[config.mk]
export PLATFORM = asap7
export DESIGN_NAME = sat_round_pipe
export DESIGN_NICKNAME = d
export VERILOG_FILES = /design/src/rtl/sat_round_pipe.sv
export SDC_FILE = /design/constraint.sdc
export NUM_CORES = 1
export LEC_CHECK = 0
export BUFFER_PORTS_ARGS = -buffer_cell BUFx2_ASAP7_75t_R
export CAP_MARGIN = 10
export CELL_PAD_IN_SITES_DETAIL_PLACEMENT = 1
export CELL_PAD_IN_SITES_GLOBAL_PLACEMENT = 1
export CORE_AREA = 1 1 9.8 10
export CORNER = BC
export DETAILED_ROUTE_END_ITERATION = 6
export DIE_AREA = 0 0 10.8 11
export MAX_ROUTING_LAYER = M5
export PLACE_DENSITY_LB_ADDON = 0.1
export RECOVER_POWER = 50
export SLEW_MARGIN = 5
export SYNTH_ARGS = -nofsm -noshare
export SYNTH_HDL_FRONTEND = slang
export SYNTH_SLANG_ARGS = --single-unit
[constraint.sdc]
# times in ps, capacitances in fF
create_clock -name i_clk -period 320 [get_ports i_clk]
set_input_delay 48 -clock i_clk [delete_from_list [all_inputs] [get_ports i_clk]]
set_output_delay 48 -clock i_clk [all_outputs]
set_load 5 [all_outputs]
[src/rtl/sat_round_pipe.sv]
// Round-and-saturate stage: CH signed N-bit samples -> signed K-bit samples, F LSBs dropped.
// Latency: 2 cycles from accepted input to o_valid; throughput 1 vector/cycle.
// Backpressure: single global enable, o_ready = ~o_valid | i_ready; a stall freezes both stages.
//
// Ports:
//   i_clk, i_rst        clock (rising edge), asynchronous active-high reset
//   i_valid / o_ready   input handshake; i_data carries CH packed N-bit samples,
//                       with i_round_mode and i_wrap captured alongside the samples
//   o_valid / i_ready   output handshake; o_data carries CH packed K-bit samples,
//                       o_ovf flags the channels that saturated or wrapped
//   i_clr_sticky        synchronous clear of o_ovf_sticky and o_ovf_count
//   o_ovf_sticky        per-channel overflow history
//   o_ovf_count         number of output vectors with any overflow, saturating at all-ones
module sat_round_pipe #(
    parameter int N     = 16,
    parameter int K     = 8,
    parameter int F     = 4,
    parameter int CH    = 1,
    parameter int CNT_W = 16
) (
    input  logic                i_clk,
    input  logic                i_rst,
    input  logic                i_valid,
    output logic                o_ready,
    input  logic [CH*N-1:0]     i_data,
    input  logic [1:0]          i_round_mode,
    input  logic                i_wrap,
    output logic                o_valid,
    input  logic                i_ready,
    output logic [CH*K-1:0]     o_data,
    output logic [CH-1:0]       o_ovf,
    input  logic                i_clr_sticky,
    output logic [CH-1:0]       o_ovf_sticky,
    output logic [CNT_W-1:0]    o_ovf_count
);

    // Rounded intermediate width: one extra sign bit so q + 1 can never wrap.
    localparam int M = N - F + 1;

    localparam logic [CNT_W-1:0] CNT_ONE = CNT_W'(1);

    // ------------------------------------------------------------------
    // Global advance
    // ------------------------------------------------------------------
    logic en;

    assign en      = ~o_valid | i_ready;
    assign o_ready = en;

    // ------------------------------------------------------------------
    // Stage 1: rounding (combinational part)
    // ------------------------------------------------------------------
    logic [CH-1:0][M-1:0] rnd;

    for (genvar c = 0; c < CH; c++) begin : g_rnd
        logic [N-1:0] x;
        logic [M-1:0] q;
        logic         r;
        logic         s;
        logic         inc;

        assign x = i_data[c*N +: N];

        // Floor of x / 2^F, sign-extended by one bit.
        assign q = {x[N-1], x[N-1:F]};

        // r is the half-LSB, s is "anything below the half-LSB".
        if (F == 0) begin : g_f0
            assign r = 1'b0;
            assign s = 1'b0;
        end else if (F == 1) begin : g_f1
            assign r = x[0];
            assign s = 1'b0;
        end else begin : g_fn
            assign r = x[F-1];
            assign s = |x[F-2:0];
        end

        always_comb begin
            inc = 1'b0;
            case (i_round_mode)
                2'b01:   inc = r;
                // Ties go to the even neighbour: bump only past the half,
                // or exactly at the half when q is odd.
                2'b10:   inc = r & (s | q[0]);
                default: inc = 1'b0;
            endcase
        end

        assign rnd[c] = q + {{(M-1){1'b0}}, inc};
    end

    // ------------------------------------------------------------------
    // Stage 1 registers
    // ------------------------------------------------------------------
    logic                 s1_vld;
    logic                 s1_wrap;
    logic [CH-1:0][M-1:0] s1_val;

    always_ff @(posedge i_clk or posedge i_rst) begin
        if (i_rst) begin
            s1_vld  <= 1'b0;
            s1_wrap <= 1'b0;
            s1_val  <= '0;
        end else if (en) begin
            s1_vld  <= i_valid;
            s1_wrap <= i_wrap;
            s1_val  <= rnd;
        end
    end

    // ------------------------------------------------------------------
    // Stage 2: saturate / wrap (combinational part)
    // ------------------------------------------------------------------
    logic [CH-1:0][K-1:0] sat;
    logic [CH-1:0]        ovf;

    for (genvar c = 0; c < CH; c++) begin : g_sat
        logic [M-1:0] v;

        assign v = s1_val[c];

        if (M < K) begin : g_ext
            assign ovf[c] = 1'b0;
            assign sat[c] = {{(K-M){v[M-1]}}, v};
        end else if (M == K) begin : g_eq
            assign ovf[c] = 1'b0;
            assign sat[c] = v;
        end else begin : g_chk
            // v fits in K signed bits exactly when bits [M-1:K-1] are all
            // copies of the sign; anything else is above MAX or below MIN.
            logic [M-K:0] top;

            assign top    = v[M-1:K-1];
            assign ovf[c] = ~((&top) | ~(|top));
            assign sat[c] = (ovf[c] & ~s1_wrap) ? {v[M-1], {(K-1){~v[M-1]}}}
                                                : v[K-1:0];
        end
    end

    // ------------------------------------------------------------------
    // Stage 2 registers (outputs)
    // ------------------------------------------------------------------
    always_ff @(posedge i_clk or posedge i_rst) begin
        if (i_rst) begin
            o_valid <= 1'b0;
            o_data  <= '0;
            o_ovf   <= '0;
        end else if (en) begin
            o_valid <= s1_vld;
            o_data  <= sat;
            // Bubbles carry no overflow so o_ovf never flags a non-vector.
            o_ovf   <= s1_vld ? ovf : '0;
        end
    end

    // ------------------------------------------------------------------
    // Overflow statistics
    // ------------------------------------------------------------------
    logic load;
    logic any_ovf;

    assign load    = en & s1_vld;
    assign any_ovf = |ovf;

    always_ff @(posedge i_clk or posedge i_rst) begin
        if (i_rst) begin
            o_ovf_sticky <= '0;
            o_ovf_count  <= '0;
        end else if (load) begin
            if (i_clr_sticky) begin
                // The event landing in the clear cycle still gets recorded.
                o_ovf_sticky <= ovf;
                o_ovf_count  <= any_ovf ? CNT_ONE : '0;
            end else begin
                o_ovf_sticky <= o_ovf_sticky | ovf;
                if (any_ovf && (o_ovf_count != {CNT_W{1'b1}})) begin
                    o_ovf_count <= o_ovf_count + CNT_ONE;
                end
            end
        end else if (i_clr_sticky) begin
            o_ovf_sticky <= '0;
            o_ovf_count  <= '0;
        end
    end

endmodule
==> out/results.ini, run 1 <==
[synthesis]
synth.distinct_cells=30
synthesis.area_um2=36.1
synth_flop_cell=DFFASRHQNx1
ys.warnings.count=1
ys_seq_area_frac=0.441
synth_top_area_share=0.441
synth.avg_cell_area_um2=0.140
synthArstFlopShare=1.00
number_of_register_bits_inferred_by_synthesis=42
library_cell_with_the_largest_summed_area_after_synthesis=DFFASRHQNx1
synth.area.top_cells=DFFASRHQNx1, NOR2x1, AO21x1
synthesis.instances=258

[worst_setup_path]
path_max_fanout=22
cp.arrival_ps=217
timing.critical_path.required_ps=272
crit_path_end_kind=primary output
path_type_of_the_worst_setup_path=reg2out
critical_path.startpoint_type=flip-flop

[hold_path]
min-delay-path-class=in2reg

[timing]
timing.setup.tns_ps=0
max-slew-margin-rel=0.583
setup_violations_final=0
worst_pin_slew_ps=133
final.min_clock_period_ps=265
final.period_utilization=0.829
final_max_slew_violation_count=0
final_hold_viol_count=0
final.setup_skew_ps=3.68
max_freq_ghz=3.77
setup_repair_after_global_routing_missed_its_margin=no

[clocking]
clock-root-buffer=BUFx2
cts_h_tree_depth=2
clock_latency_on_the_worst_skew_pair_ps=40
cts_buffer_depth=2
postCtsHoldBufs=0
cts_setup_buffers=0
cts_tree=done
path_clk_slew_ps=28
cts_num_sinks=42
resize_count_post_cts=0
tritoncts.num_buffers=5

[floorplanning]
die-area_um2=119
die_height_um=11
die_width_um=10.8
floorplan.io_pins=52
placeableCoreArea_um2=77.9
initial_cell_density_of_the_core=0.463
num_rows=33

[cells_and_area]
finished_layout_cells=414
multi_input_gate_area_um2=17.3
layout.filler_cells=593
area_delta_synth_final_pct=20.6
seqCellArea_um2=15.9
num_antenna_cells=0
final_common_cell=BUFx2
finish.net_count=371
post_route_cells_drive_above_1_share=0.282
layout.cells.most_common_list=BUFx2, DFFASRHQNx1, TIEHIx1

[power_and_ir_drop]
cellLeakagePower_nw=19.9
power_frac_comb=0.322
switching_share=0.373
p_total_mw=0.490
power.share.sequential=0.411
power_frac_clock=0.267
p_per_area_nw_per_um2=11300
worst_ir_drop_vdd_v=0.00302
power_report.internal_total_mw=0.307
p_sw_mw=0.183

[drt]
wl_m4_um=35
detailedRoute.firstIterationViolations=27
drt.antenna.violating_nets=0
routed.top_layer=M5
m3_length_um=341
dr_total_vias=2497
drt-total-wl_um=641
wirelength_m2_um=240
drt-vias-per-instance=6.03
drt-pass1-iter-count=4
wire_per_inst_um=1.55
drc_errors=0

[placed_design]
dp_hpwl_um=500
place.detailed.instances=406
port-buffer-count=51
gpl.final_weighted_congestion=0.582

[grt]
grt_max_degree=43
grt_overflow_total=0
grt_pass1_vias=2566
first_pass_grt_wire_length_mm=1.13
global_route_usage_over_all_layers=0.0930

[outcome]
status=finished, final reports clean

[run]
max_cap_viols=0

## cells in the mapped netlist (all sizes together) (2+ instances only)
| library cell | instances |
|---|---|
| INV | 37 |
| OA21 | 5 |
| NAND2 | 19 |
| OA211 | 4 |
| OAI21 | 2 |
| AO21 | 27 |
| DFFASRHQN | 42 |
| NOR2 | 30 |
| AND4 | 4 |
| AND3 | 10 |
| OR4 | 4 |
| AOI21 | 3 |
| OR2 | 4 |
| BUF | 13 |
| AOI211 | 7 |
| OR3 | 7 |
| AND2 | 5 |
| AO32 | 10 |
| AND5 | 6 |
| XNOR2 | 3 |
| XOR2 | 10 |
## power by group through the flow
stage | registers [mW] | clock network [mW] | logic, mW
finish | 0.201 | 0.131 | 0.158
CTS | 0.201 | 0.132 | 0.159
detailed placement | 0.206 | 0 | 0.159
global route | 0.203 | 0.137 | 0.166
floorplan | 0.203 | 0 | 0.129
global placement | 0.206 | 0 | 0.158
## critical path: stages, from the launching register on
cell and delay [ps]:
DFFASRHQNx1 48, NOR2x1 15, BUFx3 29, INVx1 48, BUFx2 32
## flip-flops by register name (all words and copies together), names as in the netlist
name          flops
o_ovf_sticky      1
o_ovf             1
s1_wrap           1
o_valid           1
o_data            8
g_sat.v          13
s1_vld            1
o_ovf_count      16
## final timing paths
kind	slack, ps	endpoint	cells after the start	start
worst max-delay path	55	o_ready	4	o_valid
worst min-delay path	18	s1_vld	2	i_valid
worst max register to register	64	o_ovf_count[6]	5	o_ovf_count[3]
worst min register to register	38	o_ovf	1	o_ovf
max in group asynchronous	246	g_sat[0].v[9]	3	i_rst
min in group asynchronous	46	o_ovf_sticky	3	i_rst
## cells by family after synthesis
group	synth area share
AO/OA/AOI/OAI	0.190
other	0.00121
AND/OR/NAND/NOR	0.233
buffers and inverters	0.0772
flip-flops	0.441
XOR/XNOR	0.0578
## metal layers
layer  vias up  global-route usage
M4          27              0.0172
M7           -                   -
M2        1365               0.147
M1        1010                   -
M3          95               0.158
M6           0                   -
M5           0              0.0234
## stage by stage
| step | area, um2 | utilization | hold WS (ps) | worst slack, ps |
|---|---|---|---|---|
| after floorplan | 37.9 | - | 37.1 | 102 |
| after global placement | 42.6 | 0.547 | 38.4 | 70.4 |
| after detailed placement | 42.6 | 0.547 | 38.7 | 68.5 |
| after CTS | 43.5 | 0.558 | 17.3 | 54.1 |
| after global routing | 43.5 | 0.558 | 15.3 | 44.9 |
| final | 43.5 | 0.558 | 17.6 | 54.9 |
## area by class of cell
| class | count | area share |
|---|---|---|
| multi-input combinational | 165 | 0.398 |
| sequential | 42 | 0.366 |
| timing repair buffer | 54 | 0.0912 |
| tap | 66 | 0.0443 |
| tie | 42 | 0.0422 |
| inverter | 37 | 0.0372 |
| clock buffer | 7 | 0.0191 |
| clock inverter | 1 | 0.00168 |
Note: power is estimated with default switching activity, not from simulation.
==> run 2, diff against run 1 <==
- CORE_AREA: 1 1 9.8 10 -> 1 1 10.6 10.8
- DIE_AREA: 0 0 10.8 11 -> 0 0 11.6 11.8
- clock period: 320 -> 230 ps (I/O delays scaled with it)
==> run 2 against run 1 <==
- final cell count up 3.9%
- clock skew rose by 0.12 ps
- wire length increased by 8.9%
- clock power increased by 41%
==> out/results.ini, run 2 (synthesized netlist as in run 1, its figures left out) <==
[cells_and_area]
num_antenna_cells=0  ; unchanged
layout.cells.most_common_list=BUFx2, DFFASRHQNx1, TIEHIx1
final_common_cell=BUFx2
post_route_cells_drive_above_1_share=0.302  ; +0.0201
area_delta_synth_final_pct=23.6
largest_register_ff_count=16  ; unchanged
largest_register_by_flop_count=o_ovf_count
finish.net_count=381  ; +2.7%

[drt]
drt-vias-per-instance=6.01  ; -0.33%
dr_total_vias=2585  ; +3.5%
wire_per_inst_um=1.62  ; +4.8%
drt-pass1-iter-count=3  ; -1
drt-total-wl_um=698  ; +8.9%
drc_errors=0  ; unchanged
detailedRoute.firstIterationViolations=100  ; +270%
drt.antenna.violating_nets=0  ; unchanged

[worst_setup_path]
path_type_of_the_worst_setup_path=reg2reg
timing.critical_path.required_ps=258  ; -14 ps
critical_path.startpoint_type=flip-flop
regToRegSetupSlack_ps=11  ; -54 ps
crit_path_end_kind=flip-flop
path_max_fanout=7  ; -68%
cp.arrival_ps=247  ; +30 ps

[power_and_ir_drop]
cellLeakagePower_nw=21.0  ; +5.4%
worst_ir_drop_vdd_v=0.00399  ; +32%
p_per_area_nw_per_um2=15600  ; +38%
p_total_mw=0.696  ; +42%

[floorplanning]
placeableCoreArea_um2=92.9  ; +19%
initial_cell_density_of_the_core=0.388  ; -0.0745
die_width_um=11.6  ; +7.4%
die-area_um2=137  ; +15%
num_rows=36  ; +9.1%
die_height_um=11.8  ; +7.3%
floorplan.io_pins=52  ; unchanged

[hold_path]
min-delay-path-class=in2reg

[clocking]
clock_latency_on_the_worst_skew_pair_ps=40  ; about the same
cts_num_sinks=42  ; unchanged
tritoncts.num_buffers=5  ; unchanged
cts_h_tree_depth=2  ; unchanged
postCtsHoldBufs=0  ; unchanged
cts_buffer_depth=2  ; unchanged
clock-root-buffer=BUFx2
cts_tree=done
resize_count_post_cts=0  ; unchanged
cts_setup_buffers=0  ; unchanged
path_clk_slew_ps=29  ; about the same

[timing]
final_hold_viol_count=0  ; unchanged
final.setup_skew_ps=3.80  ; +0.122 ps
setup_repair_after_global_routing_missed_its_margin=no
max_freq_ghz=4.56
final.min_clock_period_ps=219
setup_violations_final=0  ; unchanged
max-slew-margin-rel=0.543  ; -0.0403
final.period_utilization=0.954
final_max_slew_violation_count=0  ; unchanged
timing.setup.tns_ps=0  ; unchanged
worst_pin_slew_ps=146  ; +12.9 ps

[outcome]
status=finished, final reports clean

[grt]
grt_pass1_vias=2564  ; -0.078%
grt_max_degree=43  ; unchanged
first_pass_grt_wire_length_mm=1.18  ; +4.4%
grt_overflow_total=0  ; unchanged
global_route_usage_over_all_layers=0.0848  ; -0.00821

[placed_design]
port-buffer-count=51  ; unchanged
dp_hpwl_um=548  ; +9.7%
gpl.final_weighted_congestion=0.552  ; -5.2%

[run]
max_cap_viols=0  ; unchanged

[run 2: cell types whose count changed in the layout (fill, tap and decap cells not counted)]
cell	delta
BUFx6f	+1
BUFx3	+9
[run 2: cell type report]
type / count / area (um2)
fillers: 651 / 48.3
clock buffers: 7 / 0.831
repair buffers: 64 / 4.90
flip-flops and latches: 42 / 15.9
clock inverters: 1 / 0.0729
multi-input cells: 165 / 17.3
tie cells: 42 / 1.84
inverters: 37 / 1.62
well taps: 72 / 2.10
[run 2: path summary, 6_finish.rpt]
path | startpoint | to | cells past startpoint
setup / recovery | o_ovf_count[4] | o_ovf_count[11] | 6
hold / removal | i_valid | s1_vld | 2
setup reg to reg | o_ovf_count[4] | o_ovf_count[11] | 6
hold reg to reg | o_ovf_sticky | o_ovf_sticky | 1
max in group asynchronous | i_rst | s1_wrap | 3
min in group asynchronous | i_rst | o_ovf_sticky | 3
[run 2: critical path: stages (launching register included)]
cell and delay [ps]:
DFFASRHQNx1 54, OR5x1 40, BUFx3 21, OR4x1 35, NOR2x1 13, AND5x1 31
AO21x1 13
[run 2: metrics by stage]
| stage | area, um2 | hold WS [ps] | setup WS (ps) | utilization | instances |
|---|---|---|---|---|---|
| after floorplan | 37.9 | 37.1 | 12.3 | - | 299 |
| after global placement | 43.7 | 38.3 | 17.8 | 0.470 | 422 |
| after detailed placement | 43.7 | 38.7 | 14.6 | 0.470 | 422 |
| after CTS | 44.6 | 3.37 | 10.5 | 0.480 | 430 |
| after global routing | 44.6 | 1.83 | 4.66 | 0.480 | 430 |
| final | 44.6 | 3.53 | 10.6 | 0.480 | 430 |
[run 2: report_power, final]
part	leakage [nW]	internal, mW	switching, mW	total (mW)
sequential	4.67	0.250	0.0267	0.277
clock	0.723	0.0911	0.0939	0.185
combinational	15.6	0.0956	0.139	0.234
[run 2: per-layer routing]
metal  wire length, um  vias to the layer above  track usage
M4                  37                       27       0.0166
M1                   -                     1030            -
M6                   0                        0            -
M7                   0                        -            -
M3                 351                      112        0.138
M2                 285                     1416        0.142
M5                  24                        0       0.0211
==> run 3, diff against run 2 <==
- ABC_AREA: unset -> 1
- CORE_AREA: 1 1 10.6 10.8 -> 1 1 11.1 11.3
- DIE_AREA: 0 0 11.6 11.8 -> 0 0 12.1 12.3
==> run 3 against run 2 <==
- count of clock-buffer cells in the layout down 1
- clock skew up 0.44 ps
- wire length up 9.0%
- via count up 6.5%
==> out/results.ini, run 3 <==
[clocking]
path_clk_slew_ps=29  ; about the same
tritoncts.num_buffers=5  ; unchanged
clock_latency_on_the_worst_skew_pair_ps=41  ; about the same
resize_count_post_cts=0  ; unchanged
cts_tree=done
cts_num_sinks=42  ; unchanged
clock-root-buffer=BUFx2
cts_h_tree_depth=2  ; unchanged
cts_buffer_depth=2  ; unchanged

[placed_design]
place_area_um2=47.4  ; +8.3%
dp_hpwl_um=591  ; +7.8%
port-buffer-count=51  ; unchanged
place.detailed.instances=471  ; +12%
gpl.final_weighted_congestion=0.538  ; -2.5%

[timing]
final_hold_viol_count=0  ; unchanged
final.period_utilization=0.947  ; -0.00728
max-slew-margin-rel=0.529  ; -0.0140
final.min_clock_period_ps=218  ; -1.67 ps
final_max_slew_violation_count=0  ; unchanged
final.setup_skew_ps=4.24  ; +0.438 ps
hold_slack_ps=2.34  ; -1.18 ps
max_freq_ghz=4.59  ; +0.77%
setup_repair_after_global_routing_missed_its_margin=no
setup_violations_final=0  ; unchanged
worst_pin_slew_ps=151  ; +4.47 ps
timing.setup.tns_ps=0  ; unchanged

[synthesis]
synth_flop_cell=DFFASRHQNx1
synthesis.area_um2=39.3  ; +8.9%
library_cell_with_the_largest_summed_area_after_synthesis=DFFASRHQNx1
synth_top_area_share=0.405  ; -0.0360
synth.avg_cell_area_um2=0.130  ; -6.7%
synthArstFlopShare=1.00  ; unchanged
ys.warnings.count=1  ; unchanged
netlist_top_cells_count=NAND2x1, INVx1, DFFASRHQNx1
post-synth-top-count-cell=NAND2x1
synth.distinct_cells=30  ; unchanged
ys_seq_area_frac=0.405  ; -0.0360
synth.area.top_cells=DFFASRHQNx1, NAND2x1, NOR2x1
synthesis.instances=301  ; +17%
number_of_register_bits_inferred_by_synthesis=42  ; unchanged

[floorplanning]
die_height_um=12.3  ; +4.2%
floorplan.io_pins=52  ; unchanged
die_width_um=12.1  ; +4.3%
num_rows=37  ; +2.8%
placeableCoreArea_um2=100  ; +8.0%
initial_cell_density_of_the_core=0.391  ; +0.00320
die-area_um2=149  ; +8.7%

[cells_and_area]
post_route_cells_drive_above_1_share=0.279  ; -0.0229
largest_register_by_flop_count=o_ovf_count
num_antenna_cells=0  ; unchanged
area_delta_synth_final_pct=23.1
largest_register_ff_count=16  ; unchanged
final_core_utilization=0.482  ; +0.00191
final_common_cell=NAND2x1
finish.net_count=433  ; +14%
finalInstanceArea_um2=48.4  ; +8.4%
layout.cells.most_common_list=NAND2x1, BUFx2, INVx1
finished_layout_cells=483  ; +12%
layout.filler_cells=753  ; +16%

[worst_setup_path]
worst_setup_path_startpoint=o_ovf_count[0]
crit_path_end_kind=flip-flop
critical_path.startpoint_type=flip-flop
cp.arrival_ps=245  ; -2 ps
crit_path_end=o_ovf_count[2]
path_max_fanout=11  ; +4
rr_startpoint=o_ovf_count[0]
r2r.worst_path.cells=9  ; +3
timing.critical_path.required_ps=257  ; about the same
path_type_of_the_worst_setup_path=reg2reg
worstReg2RegEnd=o_ovf_count[2]
regToRegSetupSlack_ps=12  ; +2 ps

[outcome]
status=finished, final reports clean

[hold_path]
min-delay-path-class=in2reg

[grt]
global_route_usage_over_all_layers=0.0871  ; +0.00235
grt_overflow_total=0  ; unchanged
grt_pass1_vias=2930  ; +14%
first_pass_grt_wire_length_mm=1.30  ; +11%
grt_max_degree=43  ; unchanged

[drt]
wire_per_inst_um=1.58  ; -2.9%
drt-vias-per-instance=5.70  ; -5.2%
detailedRoute.firstIterationViolations=37  ; -63%
dr_total_vias=2752  ; +6.5%
drt-total-wl_um=761  ; +9.0%
drt.antenna.violating_nets=0  ; unchanged
drt-pass1-iter-count=4  ; +1
drc_errors=0  ; unchanged

[power_and_ir_drop]
p_per_area_nw_per_um2=13500  ; -13%
worst_ir_drop_vdd_v=0.00332  ; -17%
cellLeakagePower_nw=23.2  ; +11%

[run]
max_cap_viols=0  ; unchanged

[run 3: layer usage]
metal  wire, um  global-route usage
M4           37              0.0191
M2          291               0.137
M6            0                   -
M7            0                   -
M5           26              0.0193
M3          404               0.148
[run 3: cells by family (layout without fill, tap and decap cells)]
family,Yosys count,after routing,synth area share
buf+inv,54,121,0.0687
compound gates,62,62,0.176
other cells,1,42,0.00111
flops,42,42,0.405
simple gates,139,139,0.337
xor+xnor,3,3,0.0122
[run 3: layout make-up]
class                           count  area (um2)  area share
Clock inverter                      1      0.0729     0.00151
Tap cell                           74        2.16      0.0446
Sequential cell                    42        15.9       0.329
Multi-Input combinational cell    204        20.6       0.426
Clock buffer                        6       0.539      0.0112
Inverter                           48        2.11      0.0437
Tie cell                           42        1.84      0.0380
Timing Repair Buffer               66        5.10       0.106
[run 3: how the worst min path moves through the flow]
stage	from	to	slack, ps	cells after the start
5_1_grt	i_data[14]	g_sat[0].v[10]	0.2	3
3_3_place_gp	o_data[7]	o_data[7]	39	1
2_1_floorplan	i_data[14]	g_sat[0].v[10]	35	2
3_5_place_dp	o_data[7]	o_data[7]	39	1
4_1_cts	i_valid	s1_vld	2	2
6_report	i_data[14]	g_sat[0].v[10]	2	3
[run 3: worst max-delay path, cell delays in order, from the launching register on]
cell         delay, ps
DFFASRHQNx1         56
NOR2x2              20
NAND2x2             19
NOR3x2              15
NAND3x2             22
NOR3x1              14
OAI21x1             15
BUFx6f              20
NAND2x1              9
NAND2x1             11
[run 3: what timing repair did]
item                       CTS  global route
hold buffers                 0             1
setup buffers                0             4
hold endpoints to repair     0             1
setup endpoints to repair    0             4
[run 3: stage by stage]
stage | power (mW) | setup slack, ps
final | 0.654 | 12.3
after global routing | 0.681 | 2.48
after CTS | 0.662 | 6.52
after detailed placement | 0.519 | 9.62
after global placement | 0.518 | 14.1
after floorplan | 0.460 | 3.85
[run 3: report_power, final]
group	internal, mW	total, mW	leakage [nW]	switching, mW
clock	0.0516	0.144	0.419	0.0927
combinational	0.0911	0.238	18.1	0.147
sequential	0.249	0.272	4.69	0.0234
